--- config.mk ---
export PLATFORM = ihp-sg13g2
export DESIGN_NAME = sccb_master
export DESIGN_NICKNAME = d
export VERILOG_FILES = /design/src/rtl/sccb_pkg.sv /design/src/rtl/sccb_clkgen.sv /design/src/rtl/sccb_master.sv
export SDC_FILE = /design/constraint.sdc
export NUM_CORES = 1
export LEC_CHECK = 0
export ABC_CLOCK_PERIOD_IN_PS = 3300
export BUFFER_PORTS_ARGS = -buffer_cell sg13g2_buf_4
export CORE_ASPECT_RATIO = 0.9
export CORE_MARGIN = 20
export CORE_UTILIZATION = 46
export CTS_CLUSTER_DIAMETER = 200
export DETAILED_ROUTE_END_ITERATION = 10
export PLACE_DENSITY = 0.76
export SETUP_SLACK_MARGIN = 0.4
export SYNTH_ARGS = -nofsm -noshare
export SYNTH_HDL_FRONTEND = slang
export SYNTH_HIERARCHICAL = 1
export SYNTH_SLANG_ARGS = --single-unit
export TNS_END_PERCENT = 50
--- constraint.sdc ---
create_clock -name clk -period 3.3 [get_ports clk]
set_clock_uncertainty 0.15 [all_clocks]
set_input_delay 0.495 -clock clk [delete_from_list [all_inputs] [get_ports clk]]
set_output_delay 0.495 -clock clk [all_outputs]
set_load 0.02 [all_outputs]
--- src/rtl/sccb_pkg.sv ---
// sccb_pkg: shared state codes, WR encodings and timing helpers
// for the SCCB master.
package sccb_pkg;

    typedef logic [2:0] sccb_state_t;

    localparam sccb_state_t ST_IDLE    = 3'd0;
    localparam sccb_state_t ST_START   = 3'd1;
    localparam sccb_state_t ST_BIT     = 3'd2;
    localparam sccb_state_t ST_ACK     = 3'd3;
    localparam sccb_state_t ST_STOP    = 3'd4;
    localparam sccb_state_t ST_RESTART = 3'd5;
    localparam sccb_state_t ST_DONE    = 3'd6;

    localparam logic [1:0] WR_WRITE = 2'b01;
    localparam logic [1:0] WR_READ  = 2'b10;

    localparam int BITS_PER_BYTE = 9;

    function automatic logic [15:0] half_period(input logic [15:0] div);
        return (div == 16'd0) ? 16'd1 : div;
    endfunction

    function automatic logic [15:0] sda_delay(input logic [15:0] nd,
                                              input logic [15:0] h);
        return (nd > h - 16'd1) ? h - 16'd1 : nd;
    endfunction

endpackage

--- src/rtl/sccb_clkgen.sv ---
// sccb_clkgen: half-period timer producing SCL edge and SDA update strobes.
// A zero SDA delay makes the SDA strobe coincide with the SCL fall.
module sccb_clkgen (
    input  logic        clk,
    input  logic        rstn,
    input  logic        i_en,
    input  logic [15:0] i_h,
    input  logic [15:0] i_d,
    output logic        o_scl_rise,
    output logic        o_scl_fall,
    output logic        o_sda_tick
);
    logic [15:0] r_cnt;
    logic        r_hi;
    logic        w_end;

    assign w_end      = i_en && (r_cnt == i_h - 16'd1);
    assign o_scl_fall = w_end && r_hi;
    assign o_scl_rise = w_end && !r_hi;
    assign o_sda_tick = (i_d == 16'd0) ? o_scl_fall
                      : (i_en && !r_hi && (r_cnt == i_d - 16'd1));

    always_ff @(posedge clk or negedge rstn) begin
        if (!rstn) begin
            r_cnt <= '0;
            r_hi  <= 1'b1;
        end else if (!i_en) begin
            r_cnt <= '0;
            r_hi  <= 1'b1;
        end else if (w_end) begin
            r_cnt <= '0;
            r_hi  <= !r_hi;
        end else begin
            r_cnt <= r_cnt + 16'd1;
        end
    end

endmodule

--- src/rtl/sccb_master.sv ---
// sccb_master: SCCB 3-phase write and 2+2-phase read bus master.
// Define SCCB_ACK_CHECK_EN to abort on a slave NACK of a write byte.
module sccb_master
    import sccb_pkg::*;
(
    input  logic        clk,
    input  logic        rstn,
    input  logic        Start,
    output logic        Busy,
    input  logic [31:0] DataOut,
    input  logic [1:0]  WR,
    input  logic [15:0] ClockDiv,
    input  logic [15:0] NegDel,
    output logic [31:0] DataIn,
    output logic        scl,
    output logic        sda_o,
    output logic        sda_oe,
    input  logic        sda_i
);
    sccb_state_t r_state;
    logic [1:0]  r_wr;
    logic [6:0]  r_id;
    logic [7:0]  r_reg;
    logic [7:0]  r_wdat;
    logic [7:0]  r_sh;
    logic [7:0]  r_rx;
    logic [7:0]  r_rdata;
    logic [15:0] r_h;
    logic [15:0] r_d;
    logic [2:0]  r_bit;
    logic [1:0]  r_byte;
    logic        r_stophi;
    logic        r_nack;
    logic        r_err;
    logic        r_scl;
    logic        r_sda_o;
    logic        r_sda_oe;

    logic        w_run;
    logic        w_rise;
    logic        w_fall;
    logic        w_tick;
    logic        w_accept;
    logic        w_rd_byte;
    logic        w_last;
    logic        w_ack_fail;
    logic        w_unused;
    logic [15:0] w_h;

    assign w_h       = half_period(ClockDiv);
    assign w_accept  = Start && (r_state == ST_IDLE)
                    && ((WR == WR_WRITE) || (WR == WR_READ));
    assign w_run     = (r_state != ST_IDLE) && (r_state != ST_DONE);
    assign w_rd_byte = (r_byte == 2'd3);
    // Byte order: 0 ID, 1 register, 2 data (write) or {ID,1} (read), 3 read data
    assign w_last    = w_rd_byte || ((r_wr == WR_WRITE) ? (r_byte == 2'd2)
                                                        : (r_byte == 2'd1));
`ifdef SCCB_ACK_CHECK_EN
    assign w_ack_fail = !w_rd_byte && sda_i;
`else
    assign w_ack_fail = 1'b0;
`endif
    assign w_unused = ^{DataOut[31:24], DataOut[16]};

    assign Busy   = (r_state != ST_IDLE);
    assign scl    = r_scl;
    assign sda_o  = r_sda_o;
    assign sda_oe = r_sda_oe;
    assign DataIn = {r_err, 23'd0, r_rdata};

    sccb_clkgen u_clkgen (
        .clk        (clk),
        .rstn       (rstn),
        .i_en       (w_run),
        .i_h        (r_h),
        .i_d        (r_d),
        .o_scl_rise (w_rise),
        .o_scl_fall (w_fall),
        .o_sda_tick (w_tick)
    );

    always_ff @(posedge clk or negedge rstn) begin
        if (!rstn) begin
            r_state  <= ST_IDLE;
            r_wr     <= '0;
            r_id     <= '0;
            r_reg    <= '0;
            r_wdat   <= '0;
            r_sh     <= '0;
            r_rx     <= '0;
            r_rdata  <= '0;
            r_h      <= '0;
            r_d      <= '0;
            r_bit    <= '0;
            r_byte   <= '0;
            r_stophi <= 1'b0;
            r_nack   <= 1'b0;
            r_err    <= 1'b0;
            r_scl    <= 1'b1;
            r_sda_o  <= 1'b1;
            r_sda_oe <= 1'b0;
        end else begin
            case (r_state)
                ST_IDLE: begin
                    if (w_accept) begin
                        r_wr     <= WR;
                        r_id     <= DataOut[23:17];
                        r_reg    <= DataOut[15:8];
                        r_wdat   <= DataOut[7:0];
                        r_sh     <= {DataOut[23:17], 1'b0};
                        r_h      <= w_h;
                        r_d      <= sda_delay(NegDel, w_h);
                        r_bit    <= '0;
                        r_byte   <= '0;
                        r_nack   <= 1'b0;
                        r_err    <= 1'b0;
                        r_sda_oe <= 1'b1;
                        r_sda_o  <= 1'b0;
                        r_state  <= ST_START;
                    end
                end
                ST_START: begin
                    if (w_fall) begin
                        r_scl   <= 1'b0;
                        r_state <= ST_BIT;
                    end
                    if (w_tick)
                        r_sda_o <= r_sh[7];
                end
                ST_BIT: begin
                    if (w_fall)
                        r_scl <= 1'b0;
                    if (w_tick) begin
                        r_sda_oe <= !w_rd_byte;
                        r_sda_o  <= r_sh[7];
                    end
                    if (w_rise) begin
                        r_scl <= 1'b1;
                        r_sh  <= {r_sh[6:0], 1'b0};
                        r_rx  <= {r_rx[6:0], sda_i};
                        r_bit <= r_bit + 3'd1;
                        if (r_bit == 3'(BITS_PER_BYTE - 2))
                            r_state <= ST_ACK;
                    end
                end
                ST_ACK: begin
                    if (w_fall)
                        r_scl <= 1'b0;
                    // Release for the slave's ACK; drive NA after a read byte
                    if (w_tick) begin
                        r_sda_oe <= w_rd_byte;
                        r_sda_o  <= 1'b1;
                    end
                    if (w_rise) begin
                        r_scl <= 1'b1;
                        if (w_last || w_ack_fail) begin
                            r_nack   <= w_ack_fail;
                            r_stophi <= 1'b0;
                            r_state  <= ST_STOP;
                        end else begin
                            r_byte  <= r_byte + 2'd1;
                            r_sh    <= (r_byte == 2'd0) ? r_reg : r_wdat;
                            r_state <= ST_BIT;
                        end
                    end
                end
                ST_STOP: begin
                    if (w_fall) begin
                        if (r_stophi) begin
                            r_sda_o <= 1'b1;
                            r_state <= (r_wr == WR_READ && r_byte == 2'd1
                                        && !r_nack) ? ST_RESTART : ST_DONE;
                        end else begin
                            r_scl <= 1'b0;
                        end
                    end
                    if (w_tick && !r_stophi) begin
                        r_sda_oe <= 1'b1;
                        r_sda_o  <= 1'b0;
                    end
                    if (w_rise) begin
                        r_scl    <= 1'b1;
                        r_stophi <= 1'b1;
                    end
                end
                ST_RESTART: begin
                    if (w_rise) begin
                        r_sda_o <= 1'b0;
                        r_sh    <= {r_id, 1'b1};
                        r_byte  <= 2'd2;
                        r_state <= ST_START;
                    end
                end
                ST_DONE: begin
                    r_scl    <= 1'b1;
                    r_sda_o  <= 1'b1;
                    r_sda_oe <= 1'b0;
                    r_err    <= r_nack;
                    if (r_wr == WR_READ && !r_nack)
                        r_rdata <= r_rx;
                    r_state  <= ST_IDLE;
                end
                default: r_state <= ST_IDLE;
            endcase
        end
    end

endmodule
==> results of run 1 <==
layout by cell type, fill, tap and decap left out, drive strengths merged:
cell type,n
a21o,11
a21oi,63
a221oi,22
a22oi,18
and2,11
and3,5
and4,4
buf,172
dfrbpq,110
inv,41
mux2,66
nand2,94
nand2b,20
nand3,38
nand3b,9
nand4,51
nor2,64
nor2b,14
nor3,25
nor4,24
o21ai,79
or2,7
or3,8
or4,10
tielo,24
xnor2,38
xor2,16
kinds of logic after synthesis:
| family | after synthesis | synth area share [%] |
|---|---|---|
| and+or+nand+nor | 384 | 25.8 |
| AOI/OAI and AO/OA | 193 | 13.8 |
| buffers and inverters | 134 | 8.22 |
| DFF | 110 | 38.1 |
| muxes | 66 | 8.48 |
| xor gates and xnor gates | 54 | 5.54 |
| other | 1 | 0.0513 |
routing by layer:
layer / up-vias / GRT usage [%]
Metal5: - / 0
Metal4: 2 / 0.182
Metal3: 216 / 12.8
Metal2: 3191 / 19.1
Metal1: 3584 / -
what timing repair did:
| action | 4_1_cts | 5_1_grt |
|---|---|---|
| pin swaps | 1 | 1 |
| gates resized for setup | 0 | 3 |
| hold endpoints to repair | 0 | 0 |
| gates cloned | 0 | 0 |
| setup buffers | 1 | 5 |
| endpoints found under the setup margin | 7 | 12 |
report_power, final:
part | internal (uW) | switching, uW
registers | 1810 | 12.8
clock network | 727 | 366
logic | 103 | 143
total | 2640 | 522
how the worst min path moves through the flow:
stage | startpoint | end | slack [ns] | cells after the start
5_1_grt | r_sh[4] | r_sh[4] | 0.15 | 2
3_5_place_dp | sda_o | sda_o | 0.13 | 2
6_report | r_sh[4] | r_sh[4] | 0.14 | 2
4_1_cts | r_sh[4] | r_sh[4] | 0.14 | 2
3_3_place_gp | r_sh[6] | r_sh[6] | 0.13 | 2
2_1_floorplan | sda_o | sda_o | 0.11 | 2
metrics by stage:
step | instance area (um^2) | hold WS (ns) | total power, uW | instances
floorplan | 14300 | 0.113 | 1990 | 965
global placement | 15000 | 0.128 | 2070 | 1019
detailed placement | 15000 | 0.129 | 2080 | 1019
CTS | 15700 | 0.136 | 3170 | 1039
global route | 15800 | 0.149 | 3250 | 1044
finish | 15800 | 0.135 | 3160 | 1044
cell type report:
type	instances	area (um^2)
timing repair buffer	155	1660
fill	1706	14200
sequential	110	5390
clock inverter	2	10.9
multi-input combinational	697	7590
clock buffer	17	749
inverter	39	214
tie	24	174
worst min-delay path, cell delays in order (launching register included):
cell and delay, ns:
dfrbpq_1 0.18, nand2_1 0.04, o21ai_1 0.04
==> impl_results.md, run 1 <==
* Status: finished, violations left
* Violated checks: fanout limit
* Cts hold-fix bufs at 0
* Top-count cell post-synth: dfrbpq_1
* Drt wl/cell at between 20 and 30 um
* Worst path cell trace: nor4_2 > buf_2 > buf_1 > nand2b_1 > or3_1 > a221oi_1 > nand4_1 > nor2_1 > inv_1 > o21ai_1 > o21ai_1 > a21oi_1 > nand4_1 > buf_4 > buf_1 > o21ai_1
* # rows at 43
* Post-Place Setup Slack at approximately 0.36 ns
* Worst min-delay path category: flop to flop
* Seq/Total Area, Yosys at between 30% and 40%
* # IOs at 106
* Max_slew headroom at 79.6%
* Finished Core Util at between 50% and 60%
* Pre-Repair DR Iteration Count at 5
* DR DRC count at 0
* Top post-synthesis cells by count: dfrbpq_1 (110), nand2_1 (93), o21ai_1 (79)
* Die Wd at 225 um
* Vias per cell at 6.70
* Total grt overflow at 0
* Crit path to: r_sh[3]
* RSZ-0062 raised after global routing: no
* TritonCTS buffer count at 17
* Initial core utilization at 47.2%
* Worst-skew pair later-pin latency at around 0.30 ns
* Setup crit start: r_h[1]
* Clock Path Buffers at 2
* R2R setup slack at ~0.58 ns
* Crit Path Class: flop to flop
* WP buf/inv at 5
* Worst-Margin Slew at 0.511 ns
* R2r startpoint: r_h[1]
* Max H-tree Level at 4
* MaxCap Viol Count at 0
* Final #Nets at 1114
* Primary FF master, synth: dfrbpq_1
* Final setup vio count at 0
* Reg2reg end: r_sh[3]
* Pleak at 0.974 uW
* Routed WL at 27.9 mm
* CTS root buf: buf_8
* Data required, critical path at 3.32 ns
* Total track usage at 7.85%
* Routed Antenna Nets at 0
* Pins over their fanout limit at 1
* IR drop worst, VDD at about 2900 uV
* Final WS setup at between 0.5 and 0.6 ns
* CP Capture Type: flop
* CTS clock-pin slew for the worst setup and hold paths at 0.03 ns
* Max Fclk at 367 MHz
* Slowest cell delay on critical path at 0.23 ns
* Post-DP HPWL at 22.2 mm
* Antenna fix cells at 0
* Metal4 wire length at 1.07 mm
* Metal2 Wirelength at 14.2 mm
* Clk sinks at 110
* TritonCTS clock tree: built
* #FFs+latches synth at between 100 and 150
* First-pass GRT wire length at 43.9 mm
* Top post-synthesis cells by area: dfrbpq_1 (38%), mux2_1 (8.3%), o21ai_1 (5.1%)
* CP arrival at 2.74 ns
* Fin. max-slew vios at 0
* Vias in the first global route at 6853
* Syn_area_per_cell at about 15 um^2
* Die area at around 0.046 mm^2
* Yosys cell types at 39
* Core area at between 0.02 and 0.03 mm^2
* Warnings, synthesis at 4
* Port Buffers at 72
* Delay-heaviest family, CP: simple AND/OR/NAND/NOR gates
* Initial antenna violation count at 0
* Power Density at 200 mW/mm^2
* Top cell type by total area after synthesis: dfrbpq_1
* Vias at 6993
* Cell area after synthesis at 0.0141 mm^2
* WP depth at 16
* Fin crit period at 2.72 ns
* Largest net degree at the start of global routing at 17
* Synthesis-to-finish area growth at 11.6%
* Worst reg-to-reg path cell count at 16
* Placer congestion estimate at 0.516
* CP max FO at 8
* Die H at a little over 200 um
* Metal3 routed wirelength at 12.6 mm
* Biggest registers after layout: r_d x16, r_h x16, u_clkgen/r_cnt x16
* Highest metal used: Metal5
* Setup crit start kind: flop
* Final Hold Fails at 0
* Share of the synthesized area in the top cell type at between 30% and 40%
* First-iteration detailed-routing DRC count at around 500
* Synth Instances at around 940
* Most used cell, CP: o21ai_1
* Fin crit share at between 80% and 90%
* Share of post-route cells with drive strength above 1 at between 10% and 20%
* Setup TNS at 0 ns
* Slowest cell on the critical path: dfrbpq_1
* Taps Inserted at 0
No activity file was read; power rests on OpenSTA's default activity.
==> run 2: changes to the inputs <==
ABC_AREA = 1   (was not set)
ABC_CLOCK_PERIOD_IN_PS = 2600   (was 3300)
PLACE_DENSITY = 0.77   (was 0.76)
clock period = 2.6 ns   (was 3.3 ns; I/O delays follow)
==> impl_results.md, run 2 <==
* Cell area after synthesis at 0.0128 mm^2 (-9.9%)
* Synth Instances at 976 (+3.6%)
* CP arrival at 2.69 ns (-0.05 ns)
* Routed WL at 26.4 mm (-5.4%)
* Top post-synthesis cells by count: nand2_1 (226), inv_1 (124), dfrbpq_1 (110)
* IR drop worst, VDD at 4950 uV (+68%)
* DR DRC count at 0 (unchanged)
* Setup crit start kind: flop
* Final setup vio count at 11 (+11)
* Total track usage at 7.91% (+0.063 points)
* Vias in the first global route at 6590 (-3.8%)
* Worst min-delay path category: input port to flop
* Max_slew headroom at 86.7% (+7.1 points)
* Initial core utilization at 47.0% (-0.25 points)
* First-iteration detailed-routing DRC count at 345 (-31%)
* Biggest registers after layout: r_d x16, r_h x16, u_clkgen/r_cnt x16
* Syn_area_per_cell at 13.1 um^2 (-13%)
* Placer congestion estimate at 0.539 (+4.4%)
* Fin Hold WS at 0.0971 ns (-0.0382 ns)
* TritonCTS buffer count at 17 (unchanged)
* Clk sinks at 110 (unchanged)
* Vias per cell at 5.74 (-14%)
* Yosys cell types at 32 (-18%)
* Fin crit period at 2.66 ns (-0.0604 ns)
* Largest net degree at the start of global routing at 17 (unchanged)
* Top post-synthesis cells by area: dfrbpq_1 (42%), nand2_1 (13%), nor2_1 (6.1%)
* Core area at 0.0272 mm^2 (-9.4%)
* Worst-skew pair later-pin latency at 0.30 ns (about the same)
* Final #Nets at 1255 (+13%)
* Total grt overflow at 0 (unchanged)
* Synthesis-to-finish area growth at 27.3%
* Final Hold Fails at 0 (unchanged)
* CTS clock-pin slew for the worst setup and hold paths at 0.03 ns (about the same)
* #FFs+latches synth at 110 (unchanged)
* Most common cell after layout, fill and taps aside: nand2_1
* Fin crit share at 102% (+20 points)
* Crit Path Class: flop to flop
* Overall power at 3930 uW (+24%)
* # IOs at 106 (unchanged)
* Initial antenna violation count at 0 (unchanged)
* Post-DP HPWL at 19.0 mm (-14%)
* Port Buffers at 72 (unchanged)
* Top cell type by total area after synthesis: dfrbpq_1
* Routed Antenna Nets at 0 (unchanged)
* Pre-Repair DR Iteration Count at 5 (unchanged)
* Placed instance area at 0.0141 mm^2 (-5.9%)
* Share of post-route cells with drive strength above 1 at 20.9% (+9.2 points)
* CP max FO at 4 (-4)
* MaxCap Viol Count at 0 (unchanged)
* Finished Cell Area at 0.0162 mm^2 (+2.8%)
* First-pass GRT wire length at 40.0 mm (-9.0%)
* Most frequent cells in the layout: nand2_1 (195), buf_1 (122), inv_1 (116)
* Antenna fix cells at 0 (unchanged)
* Die Wd at 216 um (-4.2%)
* Pleak at 0.801 uW (-18%)
* Primary FF master, synth: dfrbpq_1
* CP Capture Type: flop
* Final WS setup at -0.0632 ns (-0.640 ns)
* Cts hold-fix bufs at 0 (unchanged)
* Top-count cell post-synth: nand2_1
* Fin. max-slew vios at 0 (unchanged)
* # rows at 41 (-4.7%)
* RSZ-0062 raised after global routing: yes
* Clock Path Buffers at 2 (unchanged)
* Max Fclk at 375 MHz (+2.3%)
* Drt wl/cell at 22.1 um (-18%)
* Violated checks: fanout limit, setup timing
* Status: finished, violations left
* Die area at 0.0427 mm^2 (-8.1%)
* Worst-Margin Slew at 0.334 ns (-0.178 ns)
* Max H-tree Level at 4 (unchanged)
* Die H at 198 um (-4.1%)
* Warnings, synthesis at 4 (unchanged)
* Taps Inserted at 0 (unchanged)
* Seq/Total Area, Yosys at 42.3% (+4.2 points)
* Pins over their fanout limit at 1 (unchanged)
* Power Density at 242 mW/mm^2 (+21%)
* CTS root buf: buf_8
* Data required, critical path at 2.62 ns (-0.70 ns)
* Vias at 6877 (-1.7%)
* TritonCTS clock tree: built
* Share of the synthesized area in the top cell type at 42.3% (+4.2 points)
-- run 2: cell types whose count changed in the layout (fill, tap and decap cells not counted), moves of 15 or more --
cell      before  now
buf_8          1   16
nor2_1        54   76
nand4_1       51   12
inv_1         40  116
mux2_1        65   20
nand3_1       38   73
a221oi_1      22    1
nor4_1        16    0
o21ai_1       79   59
buf_2          3   21
nor2_2        10   39
buf_1         79  122
nand2_1       93  195
nand2_2        1   38
-- run 2: kinds of logic (layout without fill, tap and decap cells) --
family | Yosys count | count (layout) | share of synthesized area, %
xor+xnor | 52 | 52 | 5.92
flops | 110 | 110 | 42.3
mux | 20 | 20 | 2.85
buf+inv | 179 | 378 | 8.91
compound gates | 137 | 137 | 10.1
other cells | 1 | 24 | 0.0569
simple gates | 477 | 477 | 29.9
-- run 2: cell type report --
type	instances	area (um^2)
Tie cell	24	174
Timing Repair Buffer	218	2460
Inverter	128	769
Clock buffer	30	844
Sequential cell	110	5400
Clock inverter	2	10.9
Multi-Input combinational cell	686	6580
Fill cell	1400	10900
-- run 2: worst paths after layout --
check	from	cells past startpoint	slack, ns	endpoint
worst max register to register	r_h[0]	20	-0.06	scl
min in group asynchronous	rstn	1	0.16	r_byte[1]
worst min register to register	r_sh[3]	2	0.14	r_sh[3]
max in group asynchronous	rstn	4	1.53	r_reg[6]
worst min-delay path	WR[0]	2	0.1	r_wr[1]
worst max-delay path	r_h[0]	20	-0.06	scl
-- run 2: power by group --
part,switching (uW),total [uW],internal (uW)
registers,0.948,2250,2250
logic,120,215,94.1
clock network,487,1470,980
-- run 2: critical path: stages (launching register included) --
cell	delay [ns]
dfrbpq_2	0.19
nor2_2	0.06
nand4_1	0.17
nor3_2	0.15
nand4_1	0.18
nor3_2	0.20
nand4_1	0.22
nand2_1	0.11
nor2_2	0.05
nor2_2	0.07
nand3_1	0.15
buf_2	0.14
nor2_2	0.09
buf_1	0.09
buf_1	0.07
buf_1	0.07
buf_1	0.07
buf_2	0.09
buf_8	0.07
a21oi_2	0.06
nor3_2	0.08
-- run 2: metrics by stage --
stage	worst slack [ns]	std cells	util (%)	TNS [ns]
4_1_cts	0.199	1161	56.9	0
5_1_grt	-0.264	1198	59.8	-5.15
2_1_floorplan	0.0863	999	-	0
6_report	-0.0632	1198	59.8	-0.298
3_3_place_gp	0.000707	1088	51.9	0
3_5_place_dp	-0.0247	1088	51.9	-0.0629
-- run 2: routing by layer --
| layer | share of wire, % | routed length [um] | global-route usage, % | vias up |
|---|---|---|---|---|
| Metal1 | - | - | - | 3599 |
| Metal2 | 53 | 14000 | 19.5 | 3046 |
| Metal3 | 42 | 11100 | 12.6 | 228 |
| Metal4 | 5.0 | 1330 | 0.258 | 4 |
| Metal5 | 0.0076 | 2 | 0 | - |
-- run 2: timing repair --
| item | CTS | global route |
|---|---|---|
| pin swaps | 26 | 72 |
| endpoints found under the setup margin | 37 | 60 |
| resized for setup | 43 | 106 |
| setup buffers | 41 | 37 |
| gates cloned | 0 | 0 |
==> run 3: changes to the inputs <==
CORE_ASPECT_RATIO = 0.75   (was 0.9)
CORE_UTILIZATION = 58   (was 46)
PLACE_DENSITY = 0.92   (was 0.77)
==> impl_results.md, run 3 (synthesized netlist as in run 2, its figures left out) <==
* Status: finished, violations left
* Violated checks: fanout limit, setup timing
* Post-Place Setup Slack at -0.118 ns (-0.0934 ns)
* Max H-tree Level at 4 (unchanged)
* # rows at 33 (-20%)
* CP Capture Type: flop
* CP max FO at 4 (unchanged)
* Final WS setup at -0.343 ns (-0.280 ns)
* Max_slew headroom at 84.0% (-2.6 points)
* Reg2reg end: r_byte[0]
* WHS Endpoint: r_wr[1]
* Die H at 168 um (-15%)
* IR drop worst, VDD at 3680 uV (-26%)
* Fin crit share at 113% (+11 points)
* Fin Hold WS at 0.105 ns (+0.00787 ns)
* CTS clock-pin slew for the worst setup and hold paths at 0.03 ns (about the same)
* Final setup vio count at 26 (+15)
* MaxCap Viol Count at 0 (unchanged)
* Die area at 0.0356 mm^2 (-17%)
* R2R setup slack at -0.34 ns (-0.28 ns)
* Initial antenna violation count at 0 (unchanged)
* Biggest registers after layout: r_d x16, r_h x16, u_clkgen/r_cnt x16
* Vias per cell at 6.65 (+16%)
* Initial core utilization at 59.8% (+13 points)
* Max Fclk at 340 MHz (-9.5%)
* Largest net degree at the start of global routing at 17 (unchanged)
* Total grt overflow at 0 (unchanged)
* Port Buffers at 72 (unchanged)
* Placed instance area at 0.0141 mm^2 (+0.21%)
* TritonCTS buffer count at 17 (unchanged)
* RSZ-0062 raised after global routing: yes
* Finished Core Util at 74.7% (+15 points)
* CTS root buf: buf_8
* Clock Path Buffers at 2 (unchanged)
* # IOs at 106 (unchanged)
* TritonCTS clock tree: built
* Hold_sp: WR[0]
* Die Wd at 211 um (-2.0%)
* Fin. max-slew vios at 0 (unchanged)
* Setup crit start kind: flop
* Worst reg-to-reg path cell count at 19 (-5.0%)
* Drt wl/cell at 28.4 um (+29%)
* Most frequent cells in the layout: nand2_1 (205), buf_1 (120), inv_1 (119)
* CP arrival at 2.93 ns (+0.24 ns)
* First-iteration detailed-routing DRC count at 760 (+120%)
* Pins over their fanout limit at 1 (unchanged)
* Pre-Repair DR Iteration Count at 5 (unchanged)
* Final #Nets at 1241 (-1.1%)
* Min-Delay Path Depth at 2 (unchanged)
* Antenna fix cells at 0 (unchanged)
* Most common cell after layout, fill and taps aside: nand2_1
* First-pass GRT wire length at 45.7 mm (+14%)
* Post-DP HPWL at 19.6 mm (+3.5%)
* Worst-Margin Slew at 0.400 ns (+0.0663 ns)
* Taps Inserted at 0 (unchanged)
* Core area at 0.0213 mm^2 (-21%)
* Final Hold Fails at 0 (unchanged)
* Routed WL at 33.7 mm (+27%)
* Worst-skew pair later-pin latency at 0.30 ns (about the same)
* R2r startpoint: r_h[0]
* Synthesis-to-finish area growth at 24.8%
* Clk sinks at 110 (unchanged)
* Crit Path Class: flop to flop
* Cts hold-fix bufs at 0 (unchanged)
* Pleak at 0.481 uW (-40%)
* Data required, critical path at 2.59 ns (-0.03 ns)
* Routed Antenna Nets at 0 (unchanged)
* Placer congestion estimate at 0.534 (-0.82%)
* Worst min-delay path category: input port to flop
* DR DRC count at 0 (unchanged)
* Vias in the first global route at 7091 (+7.6%)
* Vias at 7864 (+14%)
* Fin crit period at 2.94 ns (+0.280 ns)
* Power Density at 250 mW/mm^2 (+3.0%)
* Share of post-route cells with drive strength above 1 at 17.0% (-3.9 points)
* Finished Cell Area at 0.0159 mm^2 (-2.0%)
* Total track usage at 10.8% (+2.9 points)
## run 3: changes by cell type in the layout (fill, tap and decap cells not counted), sizes merged
cell | previous run | this run
buf | 248 | 233
## run 3: where the power goes
part	switching (uW)	total, uW	internal, uW
clock network	522	1500	976
registers	0.970	2250	2250
logic	129	222	92.9
total	652	3970	3320
## run 3: worst max-delay path by stage
stage / start / endpoint / slack, ns / depth (start not counted)
finish: r_h[0] / r_byte[0] / -0.34 / 19
global route: r_h[0] / r_byte[0] / -0.41 / 19
CTS: r_h[0] / r_sh[7] / 0.18 / 20
detailed placement: r_d[0] / sda_o / -0.12 / 22
global placement: r_d[0] / sda_o / 0.07 / 22
floorplan: r_h[1] / r_sh[5] / 0.09 / 19
## run 3: final cells by class
cell class / count / area, um^2
Multi-Input combinational cell: 686 / 6430
Clock inverter: 2 / 10.9
Clock buffer: 29 / 836
Inverter: 128 / 760
Fill cell: 808 / 5400
Timing Repair Buffer: 204 / 2300
Tie cell: 24 / 174
Sequential cell: 110 / 5400
## run 3: per-stage QoR
step	power [uW]	instances	setup TNS, ns
floorplan	2370	999	0
global placement	2450	1093	0
detailed placement	2460	1093	-0.203
CTS	3920	1166	0
global route	4050	1183	-6.71
finish	3970	1183	-4.10
## run 3: critical path: stages, from the launching register on
cell and delay (ns):
dfrbpq_2 0.19, nor2_2 0.07, nand4_1 0.19, nor3_2 0.17, nand4_1 0.18, nor3_2 0.18
nand3_1 0.22, nor2_1 0.20, a21oi_1 0.08, nor2_1 0.11, nand3_1 0.14, nor2_2 0.16
a21oi_2 0.06, nor2_2 0.07, nand2_2 0.07, buf_1 0.09, buf_1 0.08, a21oi_2 0.11
nand3_1 0.14, o21ai_1 0.12
## run 3: timing repair
action                                  CTS  global route
pin swaps                                29            61
gates resized for setup                  41            62
endpoints found under the setup margin   44            60
endpoints found under the hold margin     0             0
setup buffers                            42            17
## run 3: routing by layer
metal	track usage, %	wire length [um]	vias up
Metal1	-	-	3567
Metal2	28.0	15100	3528
Metal5	0	147	-
Metal3	16.3	13300	739
Metal4	0.502	5140	30
